$ cat config.mk
export PLATFORM = ihp-sg13g2
export DESIGN_NAME = multiword_addsub_seq
export DESIGN_NICKNAME = d
export VERILOG_FILES = /design/src/rtl/adder_pkg.sv /design/src/rtl/adder8.sv /design/src/rtl/multiword_addsub_seq.sv
export SDC_FILE = /design/constraint.sdc
export NUM_CORES = 1
export LEC_CHECK = 0
export BUFFER_PORTS_ARGS = -buffer_cell sg13g2_buf_4
export CAP_MARGIN = 20
export CORE_MARGIN = 20
export CORE_UTILIZATION = 57
export CTS_BUF_LIST = sg13g2_buf_8
export DETAILED_ROUTE_END_ITERATION = 7
export GPL_TIMING_DRIVEN = 1
export PLACE_DENSITY = 0.84
export SLEW_MARGIN = 15
export SYNTH_ARGS = -nofsm -noshare
export SYNTH_HDL_FRONTEND = slang
export SYNTH_SLANG_ARGS = --single-unit
export TNS_END_PERCENT = 10
$ cat constraint.sdc
create_clock -name clk -period 2.2 [get_ports clk]
set_input_delay 0.22 -clock clk [delete_from_list [all_inputs] [get_ports clk]]
set_output_delay 0.22 -clock clk [all_outputs]
set_load 0.005 [all_outputs]
$ cat src/rtl/adder_pkg.sv
// Shared definitions for the multi-word add/subtract sequencer.
package adder_pkg;

   typedef enum logic [1:0] {
      IDLE = 2'd0,
      RUN  = 2'd1,
      DONE = 2'd2
   } state_t;

   localparam int unsigned SLICE_W = 8;

   localparam logic OP_ADD = 1'b0;
   localparam logic OP_SUB = 1'b1;

endpackage

$ cat src/rtl/adder8.sv
// Shared 8-bit adder: carry_in both inverts b and injects the bit-0 carry.
module adder8 (
   input  logic [7:0] a,
   input  logic [7:0] b,
   input  logic       carry_in,
   output logic [7:0] sum,
   output logic       carry_out
);

   logic [8:0] total;

   assign total     = {1'b0, a} + {1'b0, b ^ {8{carry_in}}} + 9'(carry_in);
   assign sum       = total[7:0];
   assign carry_out = total[8];

endmodule

$ cat src/rtl/multiword_addsub_seq.sv
// Multi-precision add/subtract that walks WORDS byte slices LSB first through one adder8,
// chaining carry/borrow through a register.
module multiword_addsub_seq
   import adder_pkg::*;
#(
   parameter int unsigned WORDS = 4
) (
   input  logic                       clk,
   input  logic                       rst,
   input  logic                       start,
   input  logic                       sub,
   input  logic [WORDS*SLICE_W-1:0]   a,
   input  logic [WORDS*SLICE_W-1:0]   b,
   output logic                       busy,
   output logic                       done,
   output logic [WORDS*SLICE_W-1:0]   y,
   output logic                       carry_out,
   output logic                       overflow
);

   localparam int unsigned N     = WORDS * SLICE_W;
   localparam int unsigned IDX_W = (WORDS > 1) ? $clog2(WORDS) : 1;

   state_t             state;
   state_t             state_next;
   logic               accept_c;
   logic               last_c;

   logic [N-1:0]       a_q;
   logic [N-1:0]       b_q;
   logic               sub_q;
   logic               c;
   logic [IDX_W-1:0]   idx;

   logic [SLICE_W-1:0] ak_c;
   logic [SLICE_W-1:0] bk_c;
   logic [SLICE_W-1:0] beff_c;
   logic [SLICE_W-1:0] badj_c;
   logic [SLICE_W-1:0] sum_c;
   logic               cout_c;

   assign last_c = (idx == IDX_W'(WORDS - 1));

   // State register
   always_ff @(posedge clk) begin
      if (rst) state <= IDLE;
      else     state <= state_next;
   end

   // Next-state and accept decode; start is only honoured outside RUN
   always_comb begin
      state_next = state;
      accept_c   = 1'b0;
      case (state)
         IDLE: begin
            if (start) begin
               accept_c   = 1'b1;
               state_next = RUN;
            end
         end
         RUN: begin
            if (last_c) state_next = DONE;
         end
         DONE: begin
            if (start) begin
               accept_c   = 1'b1;
               state_next = RUN;
            end else begin
               state_next = IDLE;
            end
         end
         default: state_next = IDLE;
      endcase
   end

   // Slice select and pre-inversion: adder8 re-inverts by c, leaving b^sub plus carry c
   always_comb begin
      ak_c   = a_q[idx*SLICE_W +: SLICE_W];
      bk_c   = b_q[idx*SLICE_W +: SLICE_W];
      beff_c = bk_c ^ {SLICE_W{sub_q}};
      badj_c = bk_c ^ {SLICE_W{sub_q ^ c}};
   end

   adder8 u_adder8 (
      .a         (ak_c),
      .b         (badj_c),
      .carry_in  (c),
      .sum       (sum_c),
      .carry_out (cout_c)
   );

   // Operand latch, slice walk and registered outputs
   always_ff @(posedge clk) begin
      if (rst) begin
         a_q       <= '0;
         b_q       <= '0;
         sub_q     <= 1'b0;
         c         <= 1'b0;
         idx       <= '0;
         y         <= '0;
         carry_out <= 1'b0;
         overflow  <= 1'b0;
         busy      <= 1'b0;
         done      <= 1'b0;
      end else begin
         busy <= (state_next == RUN);
         done <= (state_next == DONE);
         if (accept_c) begin
            a_q       <= a;
            b_q       <= b;
            sub_q     <= sub;
            c         <= sub;
            idx       <= '0;
            y         <= '0;
            carry_out <= 1'b0;
            overflow  <= 1'b0;
         end else if (state == RUN) begin
            y[idx*SLICE_W +: SLICE_W] <= sum_c;
            c   <= cout_c;
            idx <= idx + IDX_W'(1);
            if (last_c) begin
               carry_out <= cout_c;
               overflow  <= (ak_c[SLICE_W-1] == beff_c[SLICE_W-1]) &&
                            (sum_c[SLICE_W-1] != ak_c[SLICE_W-1]);
            end
         end
      end
   end

endmodule

==> results_dict.tcl, run 1 <==
set metrics [dict create \
    status "finished with violations" \
    violations "max-fanout violations" \
    io_buffers 103 \
    ys.flop_type "dfrbpq_1" \
    p_seq_share_pct 64.4 \
    combPwrFrac_pct 10.9 \
    grt_max_degree 17 \
    ir_drop_mv 10.5 \
    setup_slack_ns 0.0831 \
    drt_wl_total_um 19300 \
    layout_commonest_cell "nand2_1" \
    fmax_mhz 472 \
    core_area_sq_um 16000 \
    synth_comb_area_leader "simple AND/OR/NAND/NOR gates" \
    synth_xor_area_share_pct 2.90 \
    p_leak_nw 317 \
    synthMuxAreaShare_pct 6.60 \
    startpoint "idx[0]" \
    drc 0 \
    netlist_area_sq_um 9510 \
    power_w 0.00418 \
    tightest_slew_ns 0.496 \
    antenna_found_initial 0 \
    worstHoldStart "rst" \
    fp-row-count 33 \
    routedWlPerCell_um 24.0 \
    required_ns 2.31 \
    die_h_um 169 \
    area_growth_pct 28.5 \
    tapCellCount 0 \
    dp_hpwl_um 16100 \
    clk_latency_ns 0.23 \
    wl_metal4_um 545 \
    r2r-start "idx[0]" \
    maxCapViolCount 0 \
    synth_compound_area_share_pct 11.3 \
    nets 866 \
    die_w_um 169 \
    rsz0062_at_grt "yes" \
    period_needed_ns 2.12 \
    crit_path_end_kind "register" \
    synth_simple_gate_area_share_pct 20.8 \
    p_sw_share_pct 17.6 \
    antenna_left 0 \
    syn_inst 563 \
    ys_ff_latch 104 \
    skew_ns 0.0129 \
    gr-total-overflow 0 \
    yosys-top-cells-area "dfrbpq_1 54%, nand2_1 12%, a21oi_1 8.0%, mux4_1 6.4%, nor2_1 3.2%" \
    grt_pass1_vias 4657 \
    die_area_sq_um 28600 \
    syn_avg_cell_area_sq_um 16.9 \
    pwr-share-clk_pct 24.7 \
    post_drt_via_cell_ratio 5.52 \
    htree_num_levels 4 \
    dp_slack_ns 0.00786 \
    wl_metal3_um 8120 \
    cts_tree "done" \
    cts.sinks 104 \
    gp_congestion 0.527 \
    clk_pin_slew_ns 0.04 \
    layout_common_cells "156 x nand2_1, 104 x tiehi, 103 x buf_4" \
    setup_tns_ns 0 \
    wl_metal2_um 10600 \
    critPathMaxFanout 8 \
    power_density_nw_per_um2 342 \
    cellInternalPower_w 0.00344 \
    ys_seq_area_share_pct 53.6 \
    nFillCells 695 \
    cts-root-buf "buf_8" \
    io_pins 104 \
    drive_gt1_share_pct 16.7 \
    synth_top_area_share_pct 53.6 \
    report.final.setup_viol 0 \
    slew_headroom_pct 80.2 \
    grt.total_usage_pct 9.23 \
    start_util_pct 59.3 \
    p_switching_w 0.000735 \
    yosysTopAreaCell "dfrbpq_1" \
    fin_crit_sh_pct 96.2 \
    route.vias.total 4437 \
    hold_viol_final 0 \
    critPathKind "register to register" \
    synth_cell_type_count 31 \
    fin_worst_hold_slack_ns 0.150 \
    grt_pass1_wl_um 30000 \
    cts_buffers 17 \
    maxSlewViolCount 0 \
    synth_warnings 1 \
    regArea_sq_um 5100 \
    drv_fanout 1 \
    multiInputGateArea_sq_um 3960 \
    start_kind "register" \
    num_antenna_cells 0 \
    dr.pass1.iters 4 \
    hp-class "input pin to register" \
    drt-initial-drc-count 170 \
    crit_arrival_ns 2.23 \
    clock_path_buffers 2 \
]
kinds of logic (layout without fill, tap and decap cells):
kind of cell	Yosys count	after routing
flip-flops	104	104
other	1	104
buffers and inverters	56	194
AND/OR/NAND/NOR	249	249
multiplexers	17	17
AO/OA/AOI/OAI	117	117
XOR/XNOR	19	19
through the flow:
stage               instances  utilization (%)  cell area [sq um]
floorplan                 666                -              10300
global placement          778             73.3              11800
detailed placement        778             73.3              11800
CTS                       803             76.1              12200
global route              804             76.2              12200
finish                    804             76.2              12200
cell usage after synthesis (3+ instances only):
cell,n
and2_1,10
and3_1,4
nor2b_1,3
or2_1,4
nand2b_1,8
xor2_1,3
nor3_1,11
nand2_1,156
buf_1,34
o21ai_1,27
nor4_2,3
xnor2_1,16
dfrbpq_1,104
a22oi_1,5
inv_1,16
nor2_1,42
mux4_1,16
a21oi_1,84
area by class of cell:
type	instances	share of cell area [%]
clock buffer	17	3.28
multi-input combinational	402	32.4
tie	104	6.17
clock inverter	8	0.356
inverter	17	0.772
timing repair buffer	152	15.3
sequential	104	41.7
critical path, cell delays in order, from the launching register on:
cell      delay, ns
dfrbpq_2       0.25
buf_2          0.15
mux4_1         0.33
nor2b_1        0.13
and2_1         0.09
nor4_2         0.20
nor3_2         0.13
nor4_1         0.26
nor4_2         0.10
buf_2          0.10
o21ai_1        0.17
o21ai_1        0.08
power groups by stage:
stage	sequential, W	clock, W	combinational (W)
3_3_place_gp	0.00271	0	0.000429
5_1_grt	0.00270	0.00110	0.000498
3_5_place_dp	0.00272	0	0.000448
4_1_cts	0.00269	0.00104	0.000449
2_1_floorplan	0.00270	0	0.000293
6_report	0.00269	0.00103	0.000455
what timing repair did:
action	in CTS	in global routing
pin swaps	1	4
setup endpoints to repair	2	11
hold buffers	0	0
setup buffers	0	1
resized for setup	0	2
worst paths after layout:
check,end,slack [ns],depth (start not counted)
max,c,0.08,11
max reg2reg,c,0.08,11
min reg2reg,carry_out,0.29,2
min,sub_q,0.15,2
per-layer routing:
layer	global-route usage (%)	share of wire, %	vias up
Metal1	-	-	2337
Metal2	24.0	55	2011
Metal3	14.0	42	89
Metal4	0.208	2.8	0
Metal5	0	0	-
flip-flops by register name, indices dropped and copies added, names as in the netlist:
register and flops:
a_q 32, state 2, idx 2, sub_q 1, overflow 1, carry_out 1
c 1, b_q 32, y 32
No activity file was read; power rests on OpenSTA's default activity.
==> inputs of run 2 (changes only) <==
--- a/config.mk
+++ b/config.mk
@@ -5,16 +5,18 @@
 export SDC_FILE = /design/constraint.sdc
 export NUM_CORES = 1
 export LEC_CHECK = 0
-export BUFFER_PORTS_ARGS = -buffer_cell sg13g2_buf_4
+export ABC_AREA = 1
 export CAP_MARGIN = 20
 export CORE_MARGIN = 20
-export CORE_UTILIZATION = 57
+export CORE_UTILIZATION = 63
 export CTS_BUF_LIST = sg13g2_buf_8
 export DETAILED_ROUTE_END_ITERATION = 7
+export DONT_BUFFER_PORTS = 1
 export GPL_TIMING_DRIVEN = 1
 export PLACE_DENSITY = 0.84
 export SLEW_MARGIN = 15
 export SYNTH_ARGS = -nofsm -noshare
 export SYNTH_HDL_FRONTEND = slang
+export SYNTH_HIERARCHICAL = 1
 export SYNTH_SLANG_ARGS = --single-unit
 export TNS_END_PERCENT = 10
==> run 2 against run 1 <==
  * The run still ends with max-fanout violations unresolved
  * First-iteration DRC count rose by 83%
  * Largest cell class unchanged
  * Design area fell by 12%
  * Wire length fell by 4.7%
  * Largest power group unchanged
  * Cell count fell by 5.5%
  * Clock-buffer cell count did not move
==> results_dict.tcl, run 2 <==
set metrics [dict create \
    critPathMaxFanout 6 \
    grt.total_usage_pct 9.46 \
    grt_pass1_wl_um 28100 \
    period_needed_ns 2.05 \
    netlist_area_sq_um 9460 \
    io_pins 104 \
    cts-root-buf "buf_8" \
    layout_common_cells "110 x inv_1, 104 x tiehi, 102 x dfrbpq_1" \
    maxSlewViolCount 0 \
    die_w_um 163 \
    crit_arrival_ns 2.17 \
    status "finished with violations" \
    layout_commonest_cell "inv_1" \
    skew_ns 0.00800 \
    tapCellCount 0 \
    power_density_nw_per_um2 403 \
    ys_seq_area_share_pct 53.9 \
    antenna_left 0 \
    drive_gt1_share_pct 8.29 \
    report.final.setup_viol 0 \
    syn_avg_cell_area_sq_um 15.7 \
    clock_path_buffers 2 \
    grt_pass1_vias 4192 \
    yosys-top-cells-area "dfrbpq_1 54%, a21oi_1 8.7%, o21ai_1 8.7%, inv_1 5.9%, nand2_1 4.3%" \
    drt-initial-drc-count 311 \
    die_h_um 163 \
    cts_buffers 17 \
    required_ns 2.31 \
    fmax_mhz 487 \
    post_synth_most_frequent_cells "104 x dfrbpq_1, 103 x inv_1, 91 x a21oi_1, 91 x o21ai_1, 56 x nand2_1" \
    core_area_sq_um 14300 \
    num_antenna_cells 0 \
    ys_ff_latch 104 \
    io_buffers 0 \
    grt_max_degree 17 \
    synth.most_common_cell "dfrbpq_1" \
    post_drt_via_cell_ratio 5.68 \
    fin_crit_sh_pct 93.3 \
    synth_cell_type_count 24 \
    die_area_sq_um 26400 \
    ys.flop_type "dfrbpq_1" \
    nets 822 \
    start_util_pct 66.2 \
    ir_drop_mv 5.12 \
    final_core_util_pct 75.3 \
    hold_path_depth 1 \
    reg2reg_depth 24 \
    start_kind "register" \
    critPathKind "register to register" \
    synth_warnings 4 \
    fp-row-count 31 \
    clk_pin_slew_ns 0.03 \
    dr.pass1.iters 4 \
    tightest_slew_ns 0.264 \
    nFillCells 661 \
    gr-total-overflow 0 \
    antenna_found_initial 0 \
    maxCapViolCount 0 \
    placed_area_sq_um 10200 \
    area_growth_pct 13.7 \
    route.vias.total 4316 \
    cts_tree "done" \
    drt_wl_total_um 18400 \
    p_leak_nw 271 \
    routedWlPerCell_um 24.2 \
    rsz0062_at_grt "yes" \
    drc 0 \
    gp_congestion 0.526 \
    final_area_sq_um 10800 \
    hp-class "input pin to register" \
    slew_headroom_pct 89.5 \
    setup_tns_ns 0 \
    syn_inst 603 \
    clk_latency_ns 0.23 \
    hold_viol_final 0 \
    dp_hpwl_um 15000 \
    drv_fanout 1 \
    reg_top3 "a_q: 32 flops, b_q: 32 flops, y: 32 flops" \
    cts.sinks 104 \
    violations "max-fanout violations" \
    htree_num_levels 4 \
    synth_top_area_share_pct 53.9 \
    crit_path_end_kind "register" \
    yosysTopAreaCell "dfrbpq_1" \
]
[run 2: area by class of cell]
class | count | area (sq um) | share of cell area [%]
Clock buffer | 17 | 401 | 3.73
Tie cell | 104 | 755 | 7.02
Inverter | 114 | 664 | 6.17
Sequential cell | 104 | 5100 | 47.4
Clock inverter | 8 | 43.5 | 0.405
Timing Repair Buffer | 65 | 488 | 4.54
Multi-Input combinational cell | 348 | 3310 | 30.7
[run 2: worst paths after layout]
path         slack, ns  startpoint        to
max               0.15      idx[1]  overflow
min               0.05         rst     sub_q
max reg2reg       0.15      idx[1]  overflow
min reg2reg       0.29      b_q[4]    b_q[4]
[run 2: routing by layer]
layer / global-route usage, % / routed length (um)
Metal2: 25.8 / 10100
Metal3: 13.5 / 7480
Metal4: 0.0869 / 789
Metal5: 0 / 27
[run 2: repair_timing]
action,CTS,global route
hold buffers,0,0
setup buffers,2,9
gates resized for setup,0,14
pin swaps,1,9
endpoints found under the setup margin,1,15
[run 2: cells by family after synthesis]
logic type	share of synthesized area (%)
AO/OA/AOI/OAI	21.3
flip-flops	53.9
AND/OR/NAND/NOR	8.96
buffers and inverters	11.4
other	0.0767
XOR/XNOR	4.45
[run 2: per-stage QoR]
| step | total power [W] | setup WS (ns) | cells | hold slack (ns) |
|---|---|---|---|---|
| 2_1_floorplan | 0.00316 | 0.255 | 706 | 0.266 |
| 3_3_place_gp | 0.00327 | 0.173 | 724 | 0.276 |
| 3_5_place_dp | 0.00330 | -0.00670 | 724 | 0.279 |
| 4_1_cts | 0.00432 | 0.00479 | 751 | 0.0359 |
| 5_1_grt | 0.00449 | -0.0282 | 760 | 0.0266 |
| 6_report | 0.00434 | 0.147 | 760 | 0.0453 |
[run 2: worst max-delay path, cell delays in order (launching register included)]
cell,delay [ns]
dfrbpq_2,0.22
buf_1,0.11
nand2_2,0.09
inv_2,0.07
buf_2,0.12
buf_2,0.11
a22oi_1,0.06
nand2_1,0.05
inv_1,0.05
nor2_1,0.10
a21oi_2,0.06
o21ai_1,0.15
nand2_1,0.09
nand2_2,0.05
nand2_2,0.05
nand2_2,0.05
nand2_2,0.05
nand2_2,0.05
nand2_2,0.06
nand3_1,0.05
nand2_2,0.07
nand2b_1,0.09
nand2_1,0.04
nand3_1,0.08
nand2_1,0.04
[run 2: power by group]
| group | switching, W | internal, W |
|---|---|---|
| Clock | 0.000452 | 0.000574 |
| Combinational | 0.000378 | 0.000189 |
| Sequential | 0.0000491 | 0.00270 |
| Total | 0.000879 | 0.00346 |
==> inputs of run 3 (changes only) <==
--- a/config.mk
+++ b/config.mk
@@ -6,8 +6,8 @@
 export NUM_CORES = 1
 export LEC_CHECK = 0
 export ABC_AREA = 1
-export CAP_MARGIN = 20
-export CORE_MARGIN = 20
+export CAP_MARGIN = 30
+export CORE_MARGIN = 22
 export CORE_UTILIZATION = 63
 export CTS_BUF_LIST = sg13g2_buf_8
 export DETAILED_ROUTE_END_ITERATION = 7
==> run 3 against run 2 <==
  * Critical path depth unchanged
  * Cell count down 0.66%
  * Sequential share of layout area rose by 0.20 points
  * Global-route usage shrank 0.66 points
  * The run still ends with max-fanout violations unresolved
  * Die area grew 5.0%
==> results_dict.tcl, run 3 (synthesis gave the netlist of run 2 again) <==
set metrics [dict create \
    die_area_sq_um 27700 \
    grt_pass1_wl_um 27700 \
    p_leak_nw 308 \
    io_buffers 0 \
    layout_common_cells "110 x inv_1, 104 x tiehi, 102 x dfrbpq_1" \
    cp_cell_sequence "inv_4 -> nand2_1 -> inv_2 -> a22oi_1 -> nand3_1 -> xnor2_1 -> xnor2_1 -> nand2_2 -> a21oi_2 -> o21ai_1 -> nand2_1 -> nand2_2 -> nand2_2 -> nand2_2 -> nand2_2 -> nand2_2 -> nand2_2 -> nand2_2 -> nand2_2 -> nand2_2 -> nand2b_1 -> nand2_1 -> nand3_1 -> nand2_1" \
    drive_gt1_share_pct 7.42 \
    placed_area_sq_um 10200 \
    instances_no_fill 755 \
    dp_hpwl_um 14800 \
    skew_ns 0.00694 \
    critical-path-top-delay-family "simple AND/OR/NAND/NOR gates" \
    wl_metal2_um 9980 \
    nFillCells 699 \
    final_area_sq_um 10700 \
    crit_slowest_cell "dfrbpq_2" \
    antenna_left 0 \
    maxCapViolCount 0 \
    num_antenna_cells 0 \
    htree_num_levels 4 \
    cts.sinks 104 \
    metal3_usage_pct 13.3 \
    layout_commonest_cell "inv_1" \
    period_needed_ns 2.06 \
    crit_top_cell "nand2_2" \
    clk_pin_slew_ns 0.04 \
    place_inst 721 \
    cts_tree "done" \
    globalRoute.busiestLayer "Metal2" \
    grt_max_degree 17 \
    wl_metal4_um 452 \
    drc 0 \
    routedWlPerCell_um 23.9 \
    area_growth_pct 13.2 \
    maxSlewViolCount 0 \
    critPathMaxFanout 5 \
    fin_crit_sh_pct 93.8 \
    drt-initial-drc-count 218 \
    nets 817 \
    report.final.setup_viol 0 \
    start_kind "register" \
    fp-row-count 32 \
    drv_fanout 1 \
    core_area_sq_um 14800 \
    power_w 0.00433 \
    reg_top3 "a_q: 32 flops, b_q: 32 flops, y: 32 flops" \
    required_ns 2.32 \
    violations "max-fanout violations" \
    metal2_usage_pct 23.1 \
    route.vias.total 4161 \
    gr-total-overflow 0 \
    crit_arrival_ns 2.18 \
    cp.depth 24 \
    hold_path_depth 1 \
    clk_latency_ns 0.23 \
    cts-root-buf "buf_8" \
    drt_wl_total_um 18100 \
    crit_path_end_kind "register" \
    fmax_mhz 484 \
    tapCellCount 0 \
    die_w_um 167 \
    slew_headroom_pct 89.5 \
    grt_pass1_vias 4178 \
    hold_viol_final 0 \
    post_drt_via_cell_ratio 5.51 \
    power_density_nw_per_um2 404 \
    reg2reg_depth 24 \
    grt_util_metal4_pct 0.0325 \
    clock_path_buffers 2 \
    antenna_found_initial 0 \
    tightest_slew_ns 0.263 \
    wl_metal3_um 7630 \
    start_util_pct 63.9 \
    grt.total_usage_pct 8.80 \
    ir_drop_mv 5.61 \
    critPathKind "register to register" \
    die_h_um 167 \
    cts_buffers 17 \
    gp_congestion 0.540 \
    dr.pass1.iters 5 \
    critical-path-max-stage-delay_ns 0.24 \
    io_pins 104 \
    status "finished with violations" \
    hp-class "input pin to register" \
    path_buf_inv 2 \
]
-- run 3: cell type report --
type / instances / area, sq um / share of cell area, %
Clock inverter: 8 / 43.5 / 0.407
Timing Repair Buffer: 60 / 439 / 4.10
Tie cell: 104 / 755 / 7.05
Sequential cell: 104 / 5100 / 47.6
Clock buffer: 17 / 401 / 3.74
Multi-Input combinational cell: 348 / 3310 / 30.9
Inverter: 114 / 668 / 6.23
-- run 3: final timing paths --
kind,slack [ns],startpoint,end
worst max-delay path,0.14,idx[1],overflow
worst min-delay path,0.04,rst,sub_q
worst max register to register,0.14,idx[1],overflow
worst min register to register,0.29,a_q[14],a_q[14]
-- run 3: per-stage QoR --
step	hold slack [ns]	util (%)	worst slack, ns	setup TNS [ns]
2_1_floorplan	0.266	-	0.255	0
3_3_place_gp	0.276	68.7	0.119	0
3_5_place_dp	0.279	68.7	-0.0207	-0.0703
4_1_cts	0.0318	71.7	0.0187	0
5_1_grt	0.0159	72.4	-0.0274	-0.0384
6_report	0.0358	72.4	0.136	0
-- run 3: metal layers --
metal	vias up	share of wire, %
Metal1	2235	-
Metal2	1841	55
Metal3	85	42
Metal4	0	2.5
Metal5	-	0
-- run 3: timing repair --
| item | in CTS | in global routing |
|---|---|---|
| gates resized for setup | 1 | 12 |
| pin swaps | 0 | 13 |
| hold buffers | 0 | 0 |
| setup endpoints to repair | 6 | 15 |
| setup buffers | 0 | 9 |
-- run 3: report_power, final --
group          total (W)  switching, W  internal [W]
Combinational   0.000561      0.000376      0.000185
Sequential       0.00275     0.0000481       0.00270
Clock            0.00102      0.000445      0.000574
